[src/rtl/tnoc_vc_credit_manager.sv]
// Per-VC credit counters for one NoC output port: saturating counters, registered
// VC-availability vector and sticky, set-dominant protocol error flags.
module tnoc_vc_credit_manager #(
    parameter int CHANNELS = 2,
    parameter int CREDITS  = 8
) (
    input  logic                                           clk,
    input  logic                                           rst,
    input  logic [CHANNELS-1:0]                            i_flit_sent,
    input  logic [CHANNELS-1:0]                            i_credit_return,
    input  logic                                           i_clear_error,
    output logic [CHANNELS-1:0]                            o_vc_available,
    output logic [CHANNELS*$clog2(CREDITS+1)-1:0]          o_credit_count,
    output logic [CHANNELS-1:0]                            o_overflow,
    output logic [CHANNELS-1:0]                            o_underflow
);

    localparam int CW = $clog2(CREDITS + 1);
    localparam logic [CW-1:0] CNT_FULL = CW'(CREDITS);
    localparam logic [CW-1:0] CNT_ZERO = {CW{1'b0}};
    localparam logic [CW-1:0] CNT_ONE  = CW'(1);

    logic [CHANNELS-1:0][CW-1:0] cnt_q;
    logic [CHANNELS-1:0][CW-1:0] cnt_d;
    logic [CHANNELS-1:0]         avail_q;
    logic [CHANNELS-1:0]         avail_d;
    logic [CHANNELS-1:0]         overflow_q;
    logic [CHANNELS-1:0]         overflow_d;
    logic [CHANNELS-1:0]         underflow_q;
    logic [CHANNELS-1:0]         underflow_d;
    logic [CHANNELS-1:0]         ovf_event_s;
    logic [CHANNELS-1:0]         unf_event_s;

    // Next-state counters: send and return in the same cycle cancel, never wrap.
    always_comb begin
        cnt_d       = cnt_q;
        ovf_event_s = {CHANNELS{1'b0}};
        unf_event_s = {CHANNELS{1'b0}};
        for (int i = 0; i < CHANNELS; i++) begin
            case ({i_flit_sent[i], i_credit_return[i]})
                2'b10: begin
                    if (cnt_q[i] == CNT_ZERO) begin
                        unf_event_s[i] = 1'b1;
                    end else begin
                        cnt_d[i] = cnt_q[i] - CNT_ONE;
                    end
                end
                2'b01: begin
                    if (cnt_q[i] == CNT_FULL) begin
                        ovf_event_s[i] = 1'b1;
                    end else begin
                        cnt_d[i] = cnt_q[i] + CNT_ONE;
                    end
                end
                default: begin
                    cnt_d[i] = cnt_q[i];
                end
            endcase
        end
    end

    // Availability is derived from the next count so it always matches the counter.
    always_comb begin
        avail_d = {CHANNELS{1'b0}};
        for (int i = 0; i < CHANNELS; i++) begin
            avail_d[i] = (cnt_d[i] != CNT_ZERO);
        end
    end

    // Sticky errors; a new event in the same cycle wins over the clear.
    always_comb begin
        overflow_d  = ovf_event_s | (overflow_q  & ~{CHANNELS{i_clear_error}});
        underflow_d = unf_event_s | (underflow_q & ~{CHANNELS{i_clear_error}});
    end

    // State registers; reset restores full credits and discards same-cycle events.
    always_ff @(posedge clk) begin
        if (rst) begin
            cnt_q       <= {CHANNELS{CNT_FULL}};
            avail_q     <= {CHANNELS{1'b1}};
            overflow_q  <= {CHANNELS{1'b0}};
            underflow_q <= {CHANNELS{1'b0}};
        end else begin
            cnt_q       <= cnt_d;
            avail_q     <= avail_d;
            overflow_q  <= overflow_d;
            underflow_q <= underflow_d;
        end
    end

    assign o_credit_count = cnt_q;
    assign o_vc_available = avail_q;
    assign o_overflow     = overflow_q;
    assign o_underflow    = underflow_q;

endmodule

[config.mk]
export PLATFORM = asap7
export DESIGN_NAME = tnoc_vc_credit_manager
export DESIGN_NICKNAME = d
export VERILOG_FILES = /design/src/rtl/tnoc_vc_credit_manager.sv
export SDC_FILE = /design/constraint.sdc
export NUM_CORES = 1
export LEC_CHECK = 0
export BUFFER_PORTS_ARGS = -buffer_cell BUFx4_ASAP7_75t_R
export CORE_MARGIN = 1
export CORE_UTILIZATION = 50
export CORNER = BC
export DETAILED_ROUTE_END_ITERATION = 16
export PLACE_DENSITY = 0.74
export RECOVER_POWER = 50
export SLEW_MARGIN = 10
export SYNTH_ARGS = -nofsm -noshare
export SYNTH_HDL_FRONTEND = slang
export SYNTH_SLANG_ARGS = --single-unit
[constraint.sdc]
# times in ps, capacitances in fF
create_clock -name clk -period 175 [get_ports clk]
set_input_delay 17.5 -clock clk [delete_from_list [all_inputs] [get_ports clk]]
set_output_delay 17.5 -clock clk [all_outputs]
set_load 2 [all_outputs]
-- After elaboration in Yosys (flattened, before gate mapping)
Cells that the tools add are included.
W data, S select, Z words.
- output and inout bits: 14
- word-level logic and storage cells: 38
- register bits: 14
- add/sub/neg operators: 4
- bitwise logic cells: 5
- equal/unequal tests: 6
- reduce and logical (&&, ||, !) cells: 4
- multiplexer cells: 14
- operator list (operator ; count):
    $mux W4 ; 4
    $pmux W4 S2 ; 2
    $add A4 B1 Y4 const B ; 2
    $eq A4 B4 Y1 const B ; 2
    $logic_not A4 Y1 ; 2
    $mux W1 ; 8
    $reduce_bool A4 Y1 ; 2
    $sub A4 B1 Y4 const B ; 2
    $and A2 B2 Y2 ; 2
    $eq A2 B1 Y1 const B ; 2
    $eq A2 B2 Y1 const B ; 2
    $or A2 B2 Y2 ; 2
    $not A2 Y2 ; 1

-- Longest topological paths before layout
Gate-level depths: netlist of run 1.
- depth after elaboration: 4
- gate-level depth with buffers: 6

-- Least setup slack after synthesis of run 1
OpenSTA, ideal clock, no wires.
- path kind: reg-to-reg
- start point: reg cnt_q, in the netlist o_credit_count[0]
- end point: reg avail_q[0] (netlist: o_vc_available[0])
- clock period less this slack: 161.3 ps
- library setup time: 10.3 ps
- stages on the path, launching flop included: 7
- path buffers: 1
- setup slack: 13.7 ps
- data arrival time: 151.0 ps
- cell sequence: DFFHQNx1 BUFx6f INVx5 OR3x2 AND3x1 OR4x1 OR4x1
- longest elaborated chain between the ends: 4
- RTL lines (item ; RTL line ; RTL):
    start, declared ; 23 ; logic [CHANNELS-1:0][CW-1:0] cnt_q;
    start signal, assigned ; 79 ; cnt_q <= {CHANNELS{CNT_FULL}};
    start signal, assigned ; 84 ; cnt_q <= cnt_d;
    $add A4 B1 Y4, or another cell as far along ; 52 ; cnt_d[i] = cnt_q[i] + CNT_ONE;
    $mux W4 (on tied branches) ; 49, 42 ;
    $pmux W4 S2 (*) ; 40 ; case ({i_flit_sent[i], i_credit_return[i]})
    $reduce_bool A4 Y1 (*) ; 66 ; avail_d[i] = (cnt_d[i] != CNT_ZERO);
    end signal, assigned ; 80 ; avail_q <= {CHANNELS{1'b1}};
    end signal, assigned ; 85 ; avail_q <= avail_d;
    end, declared ; 25 ; logic [CHANNELS-1:0] avail_q;
Every way passes the cells marked *; elsewhere a longest branch is shown, timed or not.
A chain may end at the register's enable or synchronous reset.

-- Worst setup path in the final report of run 1
Same ends and word-level chain as after synthesis.

==> out/metrics.cfg, run 1 <==
[setup_path]
timing.rr.end = o_vc_available[0]$_SDFF_PP1_
slowest_delay_ps = 62
crit_top_cell = OR4x1
r2r-start = o_credit_count[0]$_SDFF_PP0_
arrival_ps = 202
r2r_slack_ps = 6
crit_slowest_cell = DFFHQNx1
r2r_cells = 5
cp_cell_sequence = INVx5 -> OR3x2 -> AND3x1 -> OR4x1 -> OR4x1
crit_type = reg -> reg
cp-start-kind = register
crit_start = o_credit_count[0]$_SDFF_PP0_
cp-end-kind = register
critPathRequiredTime_ps = 208
cp_max_fo = 7

[routing]
wl_m4_um = 25
drt_first_iter_violations = 17
routed-via-count = 1005
m3WireLength_um = 104
viasPerCell = 5.84
drc = 0
drt-pass1-iter-count = 3
wire_per_inst_um = 1.37
wl_m2_um = 99
finalWirelength_um = 236
top_layer = M5
final_antenna_net_count = 0

[timing]
rsz0062_at_grt = no
hold_violations = 0
worst_pin_slew_ps = 56.7
fmax_ghz = 5.91
setup_tns_ps = 0
min_period_ps = 169
skew_ps = 1.97
max_slew_margin = 0.823
setup_viol = 0
drv_slew = 0
min_period_over_period = 0.966
setup_ws_ps = 5.93

[placed_design]
port_buffers = 20
routabilityCongestion = 0.501
place_area_um2 = 16.1
preCtsSetupSlack_ps = 1.21
place_hpwl_um = 193

[layout]
design_area_um2 = 16.4
num-nets-final = 144
syn2layout_area_growth_pct = 23.7
drive_gt1_frac = 0.419
n_fill_cell = 153
n_antenna_cell = 0

[yosys]
yosys_warnings = 1
synth_fa_ha_area_frac = 0
yosysMostFrequentCell = INVx1
syn-num-nets = 122
synth_comb_area_leader = simple AND/OR/NAND/NOR gates
ys_top_cells_by_area = DFFHQNx1 31%, OA21x2 6.2%, INVx1 5.3%
synthXorXnorAreaFrac = 0.0485
synth_compound_area_frac = 0.172
netlist_top_cells_count = 16 x INVx1, 14 x DFFHQNx1, 8 x NOR2x1, 8 x OA21x2
async_flop_share = 0
ys_seq_area_frac = 0.308
ys_types = 28
yosysTopAreaCell = DFFHQNx1
synth_cells = 115
ys_ff_latch = 14
synth.avg_cell_area_um2 = 0.115
synth_area_um2 = 13.2
synth_ff_type = DFFHQNx1
yosys.area_share.simple = 0.345
yosysTopAreaCellShare = 0.308

[cts]
numClockSinks = 14
postCtsSetupBuffers = 0
cts.hold.buffers_added = 0
ctsLongestPathBuffers = 2
root_buffer = BUFx2
htree_levels = 1
clk_pin_slew_ps = 20
cts_resized = 0
cts_buffers = 3
cts_tree = built
clk_latency_ps = 31

[die]
fp.dieH_um = 7.15
rows = 18
initial_utilization = 0.537
core_area_um2 = 24.7
die_w_um = 7.15
io_pins = 21
dieArea_um2 = 51.1

[global_route]
track_usage = 0.0607
grt_pass1_vias = 955
grt_max_degree = 10
grt_pass1_wl_um = 400
grt.overflow.total = 0

[status]
outcome = completed

[worst_hold_path]
hold_class = in -> reg
hold_depth = 2
min_to = o_overflow[1]$_SDFF_PP0_
hold_start = rst

[power_and_ir_drop]
powerDensity_mw_per_mm2 = 26500
ir_worst_vdd_mv = 9.46
p_leak_nw = 10.8

[job]
drv_cap = 0

-- layout make-up --
class / count / area, um^2 / area share
Clock buffer: 4 / 0.335 / 0.0205
Inverter: 20 / 0.977 / 0.0597
Multi-Input combinational cell: 73 / 7.48 / 0.457
Tap cell: 36 / 1.05 / 0.0641
Sequential cell: 14 / 4.08 / 0.249
Timing Repair Buffer: 25 / 2.45 / 0.150
-- how the worst max path moves through the flow --
stage / end / slack, ps / cells past startpoint
after floorplan: o_vc_available[0]$_SDFF_PP1_ / 14 / 6
after detailed placement: o_vc_available[0]$_SDFF_PP1_ / 1 / 5
after global routing: o_vc_available[0]$_SDFF_PP1_ / 2 / 5
after CTS: o_vc_available[0]$_SDFF_PP1_ / 7 / 5
after global placement: o_vc_available[0]$_SDFF_PP1_ / 4 / 5
final: o_vc_available[0]$_SDFF_PP1_ / 6 / 5
-- critical path, delay by kind of cell (launching register included) --
kind	cells	cell delay, ps
simple gates	4	97
flops	1	62
buf+inv	1	10
-- state kept, by name, indices dropped and copies added, names as in the netlist --
name            count
o_overflow          2
o_credit_count      8
o_vc_available      2
o_underflow         2
-- routing by layer --
layer  vias up  global-route usage
M1         428                   -
M2         518               0.147
M3          47               0.109
M4          12              0.0215
M5           0              0.0194
M6           0                   0
M7           -                   0
-- kinds of logic after synthesis --
kind of cell              Yosys count
and+or+nand+nor                    48
AOI/OAI and AO/OA                  21
buffers and inverters              28
xor gates and xnor gates            4
DFF                                14
-- metrics by stage --
step / hold slack, ps / instances / total power, mW / util
3_3_place_gp: 38.8 / 168 / 0.362 / 0.651
6_report: 3.11 / 172 / 0.434 / 0.664
3_5_place_dp: 38.9 / 168 / 0.363 / 0.651
5_1_grt: 2.45 / 172 / 0.448 / 0.664
2_1_floorplan: 26.6 / 115 / 0.318 / -
4_1_cts: 2.80 / 172 / 0.437 / 0.665
-- cells in the final DEF (no fill, tap or decap) --
cell type / synthesis / final
NAND2x1: 5 / 5
OR2x2: 2 / 2
NOR2x1: 8 / 8
XNOR2x2: 2 / 2
AOI22x1: 1 / 1
INVx1: 16 / 16
AO21x1: 4 / 4
OR3x1: 7 / 7
AND3x1: 7 / 7
OR4x1: 6 / 6
NOR3x1: 1 / 1
OA211x2: 4 / 4
BUFx2: 4 / 5
BUFx3: 3 / 3
INVx5: 1 / 1
AND2x2: 4 / 4
DFFHQNx1: 14 / 14
BUFx4: 0 / 20
OR5x1: 2 / 2
OAI21x1: 2 / 2
INVx2: 3 / 3
OA21x2: 8 / 8
NAND3x1: 1 / 1
OA22x2: 1 / 1
BUFx4f: 0 / 1
AND4x1: 4 / 4
AOI21x1: 1 / 1
OR3x2: 1 / 1
XOR2x2: 2 / 2
-- report_power, final --
part	total, mW	switching (mW)	internal, mW
Clock	0.0773	0.0404	0.0369
Combinational	0.188	0.0857	0.102
Sequential	0.169	0.0211	0.147
Total	0.434	0.147	0.287
No activity file was read; power rests on OpenSTA's default activity.
==> run 2, diff against run 1 <==
Settings changed: ABC_AREA from default to 1, PLACE_DENSITY 0.74 to 0.73.
==> run 2 against run 1 <==
Net effect:
- combinational power decreased by 18%
- largest cell class unchanged
- cell area increased by 13%
- fmax increased by 6.3%
- flip-flop and latch count unchanged
==> out/metrics.cfg, run 2 <==
[yosys]
yosysTopAreaCellShare = 0.267  ; -0.0412
synthXorXnorAreaFrac = 0.0105  ; -0.0380
yosysTopAreaCell = DFFHQNx1
yosysMostFrequentCell = INVx1
synth_compound_area_frac = 0.206  ; +0.0343
ys_ff_latch = 14  ; unchanged
syn-num-nets = 141  ; +16%
async_flop_share = 0  ; unchanged
synth_area_um2 = 15.3  ; +15%
synth_comb_area_leader = simple AND/OR/NAND/NOR gates
ys_types = 24  ; -14%
synth.avg_cell_area_um2 = 0.114  ; -0.95%
ys_top_cells_by_area = DFFHQNx1 27%, NAND2x1 9.7%, OAI21x1 8.4%
ys_seq_area_frac = 0.267  ; -0.0412
netlist_top_cells_count = 18 x INVx1, 17 x NAND2x1, 14 x AND2x2, 14 x DFFHQNx1, 12 x NOR2x1
yosys.area_share.simple = 0.380  ; +0.0351
yosys_warnings = 1  ; unchanged
synth_ff_type = DFFHQNx1
synth_fa_ha_area_frac = 0  ; unchanged
synth_cells = 134  ; +17%

[timing]
skew_ps = 1.82  ; -0.149 ps
drv_slew = 0  ; unchanged
setup_viol = 0  ; unchanged
fmax_ghz = 6.29  ; +6.3%
min_period_ps = 159  ; -10.1 ps
setup_tns_ps = 0  ; unchanged
min_period_over_period = 0.909  ; -0.0574
hold_violations = 0  ; unchanged
whs_ps = 6.95  ; +3.84 ps
rsz0062_at_grt = no
max_slew_margin = 0.798  ; -0.0249
worst_pin_slew_ps = 64.7  ; +7.97 ps

[power_and_ir_drop]
power_frac_comb = 0.400  ; -0.034
p_clk_frac = 0.202  ; +0.024
ir_worst_vdd_mv = 10.2  ; +8.1%
switching_share = 0.371  ; +0.0321
power_switching_mw = 0.143  ; -2.8%
power_frac_seq = 0.398  ; +0.010
p_leak_nw = 11.9  ; +10%
powerDensity_mw_per_mm2 = 20900  ; -21%
p_int_mw = 0.242  ; -15%

[worst_hold_path]
hold_class = in -> reg

[die]
io_pins = 21  ; unchanged
dieArea_um2 = 56.7  ; +11%
core_area_um2 = 29.5  ; +19%
rows = 20  ; +2
fp.dieH_um = 7.53  ; +5.4%
die_w_um = 7.53  ; +5.4%
initial_utilization = 0.519  ; -0.0179

[job]
drv_cap = 0  ; unchanged

[cts]
ctsLongestPathBuffers = 2  ; unchanged
root_buffer = BUFx2
numClockSinks = 14  ; unchanged
clk_latency_ps = 31  ; about the same
clk_pin_slew_ps = 19  ; about the same
cts_tree = built
htree_levels = 1  ; unchanged
cts_buffers = 3  ; unchanged
postCtsSetupBuffers = 0  ; unchanged

[global_route]
grt_pass1_wl_um = 430  ; +7.5%
track_usage = 0.0558  ; -0.00494
grt_max_degree = 12  ; +2
grt.overflow.total = 0  ; unchanged
grt_pass1_vias = 1057  ; +11%

[layout]
largest_reg_flops = 8  ; unchanged
final_common_cell = BUFx4
syn2layout_area_growth_pct = 20.8
design_area_um2 = 18.5  ; +13%
drive_gt1_frac = 0.378  ; -0.0409
final_cell_mix = 20 x BUFx4, 19 x INVx1, 17 x NAND2x1
num-nets-final = 164  ; +14%
n_antenna_cell = 0  ; unchanged
n_fill_cell = 177  ; +16%

[setup_path]
cp-end-kind = register
crit_type = reg -> reg
cp-start-kind = register
arrival_ps = 183  ; -19 ps
critPathRequiredTime_ps = 199  ; -9 ps
cp_max_fo = 6  ; -1

[routing]
drt_first_iter_violations = 5  ; -12
wire_per_inst_um = 1.20  ; -12%
routed-via-count = 1062  ; +5.7%
m3WireLength_um = 103  ; -0.96%
wl_m4_um = 17  ; -32%
viasPerCell = 5.42  ; -7.3%
final_antenna_net_count = 0  ; unchanged
finalWirelength_um = 236  ; unchanged
drc = 0  ; unchanged
wl_m2_um = 108  ; +9.1%
drt-pass1-iter-count = 2  ; -1

[status]
outcome = completed

[placed_design]
place_hpwl_um = 202  ; +4.6%
routabilityCongestion = 0.471  ; -6.0%
place_area_um2 = 18.1  ; +12%
port_buffers = 20  ; unchanged

run 2: cell count changes in the layout (fill, tap and decap cells not counted), sizes merged, moves of 6 or more:
cell | before | now
OA21 | 8 | 1
INV | 20 | 28
AOI21 | 1 | 7
OR3 | 8 | 0
NAND2 | 5 | 21
NOR2 | 8 | 15
AND2 | 4 | 14
OAI21 | 2 | 11
run 2: cell type report:
type | instances | area (um^2) | share of cell area
Clock buffer | 4 | 0.335 | 0.0182
Inverter | 28 | 1.56 | 0.0845
Multi-Input combinational cell | 88 | 9.11 | 0.494
Sequential cell | 14 | 4.08 | 0.221
Tap cell | 40 | 1.17 | 0.0632
Timing Repair Buffer | 22 | 2.20 | 0.119
run 2: cells by family (layout without fill, tap and decap cells):
kind of cell    count (synthesis)  in the layout
simple gates                   59             59
buf+inv                        32             54
compound gates                 28             28
flops                          14             14
xor+xnor                        1              1
run 2: worst paths after layout:
check / depth (start not counted) / to / start / slack (ps)
worst max-delay path: 6 / o_vc_available[0]$_SDFF_PP1_ / o_credit_count[0]$_SDFF_PP0_ / 16
worst min register to register: 3 / o_overflow[0]$_SDFF_PP0_ / o_overflow[0]$_SDFF_PP0_ / 57
worst max register to register: 6 / o_vc_available[0]$_SDFF_PP1_ / o_credit_count[0]$_SDFF_PP0_ / 16
worst min-delay path: 3 / o_credit_count[2]$_SDFF_PP0_ / rst / 7
run 2: power groups by stage:
stage | clock (mW) | combinational (mW) | sequential (mW)
4_1_cts | 0.0785 | 0.155 | 0.154
2_1_floorplan | 0 | 0.132 | 0.152
6_report | 0.0778 | 0.154 | 0.154
3_3_place_gp | 0 | 0.153 | 0.158
5_1_grt | 0.0817 | 0.162 | 0.155
3_5_place_dp | 0 | 0.154 | 0.159
run 2: what timing repair did:
item | in CTS | in global routing
gates resized for setup | 0 | 0
hold buffers | 1 | 0
endpoints found under the hold margin | 1 | 0
run 2: critical path: stages, from the launching register on:
cell and delay (ps):
DFFHQNx1 54, NAND2x2 25, INVx1 15, AO22x1 24, AOI21x1 12, NOR2x1 12
NAND2x1 9
run 2: layer usage:
metal / track usage / share of wire
M6: 0 / 0
M2: 0.141 / 0.46
M3: 0.0984 / 0.44
M7: 0 / 0
M4: 0.0216 / 0.072
M5: 0.0132 / 0.030
run 2: metrics by stage:
stage	cells	total power, mW	worst slack, ps	util
floorplan	134	0.283	23.4	-
global placement	191	0.312	15.5	0.613
detailed placement	191	0.313	14.6	0.613
CTS	196	0.388	15.8	0.627
global route	196	0.398	6.99	0.627
finish	196	0.385	16.0	0.627
==> run 3, diff against run 2 <==
Settings changed: REMOVE_ABC_BUFFERS from default to 1.
==> run 3 against run 2 <==
Net effect:
- worst setup slack got worse by 0.35 ps
- register-to-register slack barely moved
- clock power is 22% lower
- cell count decreased by 0.51%
- combinational power barely moved
- first-iteration DRC count is 140% higher
- sequential power about the same
- power shrank 4.6%
- critical path depth did not move
- critical path type unchanged
- largest cell class unchanged
- highest routed layer unchanged
==> out/metrics.cfg, run 3 (synthesis results as in run 2) <==
[status]
outcome = completed

[die]
core_area_um2 = 29.5  ; unchanged
io_pins = 21  ; unchanged
die_w_um = 7.53  ; unchanged
dieArea_um2 = 56.7  ; unchanged
rows = 20  ; unchanged
fp.dieH_um = 7.53  ; unchanged
initial_utilization = 0.519  ; unchanged

[timing]
setup_viol = 0  ; unchanged
rsz0062_at_grt = no
drv_slew = 0  ; unchanged
min_period_over_period = 0.911  ; +0.00201
skew_ps = 1.79  ; -0.0320 ps
setup_ws_ps = 15.6  ; -0.352 ps
max_slew_margin = 0.803  ; +0.00552
hold_violations = 0  ; unchanged
min_period_ps = 159  ; +0.352 ps
fmax_ghz = 6.27  ; -0.22%
worst_pin_slew_ps = 62.9  ; -1.77 ps
setup_tns_ps = 0  ; unchanged

[layout]
largest_reg_flops = 8  ; unchanged
final_common_cell = BUFx4
num-nets-final = 164  ; unchanged
syn2layout_area_growth_pct = 20.0
drive_gt1_frac = 0.374  ; -0.00401
final_cell_mix = 20 x BUFx4, 19 x INVx1, 17 x NAND2x1
n_fill_cell = 179  ; +1.1%
n_antenna_cell = 0  ; unchanged
fin_util = 0.623  ; -0.00396

[cts]
clk_pin_slew_ps = 18  ; -2 ps
cts_buffers = 3  ; unchanged
root_buffer = BUFx2
cts_tree = built
clk_latency_ps = 31  ; about the same
htree_levels = 1  ; unchanged
ctsLongestPathBuffers = 2  ; unchanged
numClockSinks = 14  ; unchanged

[setup_path]
arrival_ps = 179  ; -4 ps
critPathRequiredTime_ps = 195  ; -4 ps
cp_max_fo = 6  ; unchanged
cp-start-kind = register
cp-end-kind = register
crit_type = reg -> reg

[routing]
drt-pass1-iter-count = 2  ; unchanged
viasPerCell = 5.41  ; -0.24%
wire_per_inst_um = 1.22  ; +0.94%
drc = 0  ; unchanged
finalWirelength_um = 237  ; +0.42%
final_antenna_net_count = 0  ; unchanged
drt_first_iter_violations = 12  ; +7
routed-via-count = 1054  ; -0.75%

[global_route]
track_usage = 0.0547  ; -0.00110
grt_pass1_vias = 993  ; -6.1%
grt_pass1_wl_um = 421  ; -2.1%
grt_max_degree = 12  ; unchanged
grt.overflow.total = 0  ; unchanged

[power_and_ir_drop]
powerDensity_mw_per_mm2 = 20100  ; -4.0%
p_leak_nw = 11.8  ; -0.73%
ir_worst_vdd_mv = 10.2  ; +0.18%
p_total_mw = 0.368  ; -4.6%

[job]
drv_cap = 0  ; unchanged

[placed_design]
routabilityCongestion = 0.473  ; +0.55%
place_hpwl_um = 204  ; +0.89%
preCtsSetupSlack_ps = 14.5  ; -0.0798 ps
port_buffers = 20  ; unchanged

[worst_hold_path]
hold_class = in -> reg

run 3: worst paths after layout:
path / start / end / slack, ps / cells past startpoint
min reg2reg: o_overflow[0]$_SDFF_PP0_ / o_overflow[0]$_SDFF_PP0_ / 56 / 3
min: rst / o_credit_count[2]$_SDFF_PP0_ / 8 / 3
max: o_credit_count[5]$_SDFF_PP0_ / o_vc_available[1]$_SDFF_PP1_ / 16 / 6
max reg2reg: o_credit_count[5]$_SDFF_PP0_ / o_vc_available[1]$_SDFF_PP1_ / 16 / 6
run 3: timing repair:
action | 4_1_cts | 5_1_grt
setup endpoints to repair | 0 | 0
endpoints found under the hold margin | 1 | 0
gates resized for setup | 0 | 0
hold buffers | 1 | 0
setup buffers | 0 | 0
run 3: area by class of cell:
| class | count | area, um^2 | area share |
|---|---|---|---|
| clock buffer | 3 | 0.219 | 0.0119 |
| inverter | 28 | 1.56 | 0.0851 |
| multi-input combinational | 88 | 9.11 | 0.497 |
| sequential | 14 | 4.08 | 0.223 |
| tap | 40 | 1.17 | 0.0636 |
| timing repair buffer | 22 | 2.20 | 0.120 |
run 3: per-stage QoR:
| step | hold slack [ps] | instance area [um^2] | instances |
|---|---|---|---|
| CTS | 7.80 | 18.4 | 195 |
| global route | 6.86 | 18.3 | 195 |
| floorplan | 12.2 | 14.8 | 130 |
| finish | 7.95 | 18.3 | 195 |
| global placement | 31.2 | 18.1 | 191 |
| detailed placement | 31.5 | 18.1 | 191 |
run 3: critical path, cell delays in order, from the launching register on:
cell and delay [ps]:
DFFHQNx1 64, NAND2x1 23, OAI21x1 15, NAND2x1 9, NAND2x1 13, NOR2x1 11, NAND3x1 12
run 3: routing by layer:
| metal | wire [um] | global-route usage |
|---|---|---|
| M4 | 21 | 0.0252 |
| M3 | 100 | 0.0962 |
| M5 | 9 | 0.0117 |
| M7 | 0 | 0 |
| M2 | 105 | 0.136 |
| M6 | 0 | 0 |
run 3: power by group:
group / total [mW] / leakage (nW) / switching, mW / internal [mW]
Sequential: 0.154 / 2.15 / 0.0172 / 0.137
Clock: 0.0603 / 0.130 / 0.0369 / 0.0233
Combinational: 0.154 / 9.56 / 0.0848 / 0.0691
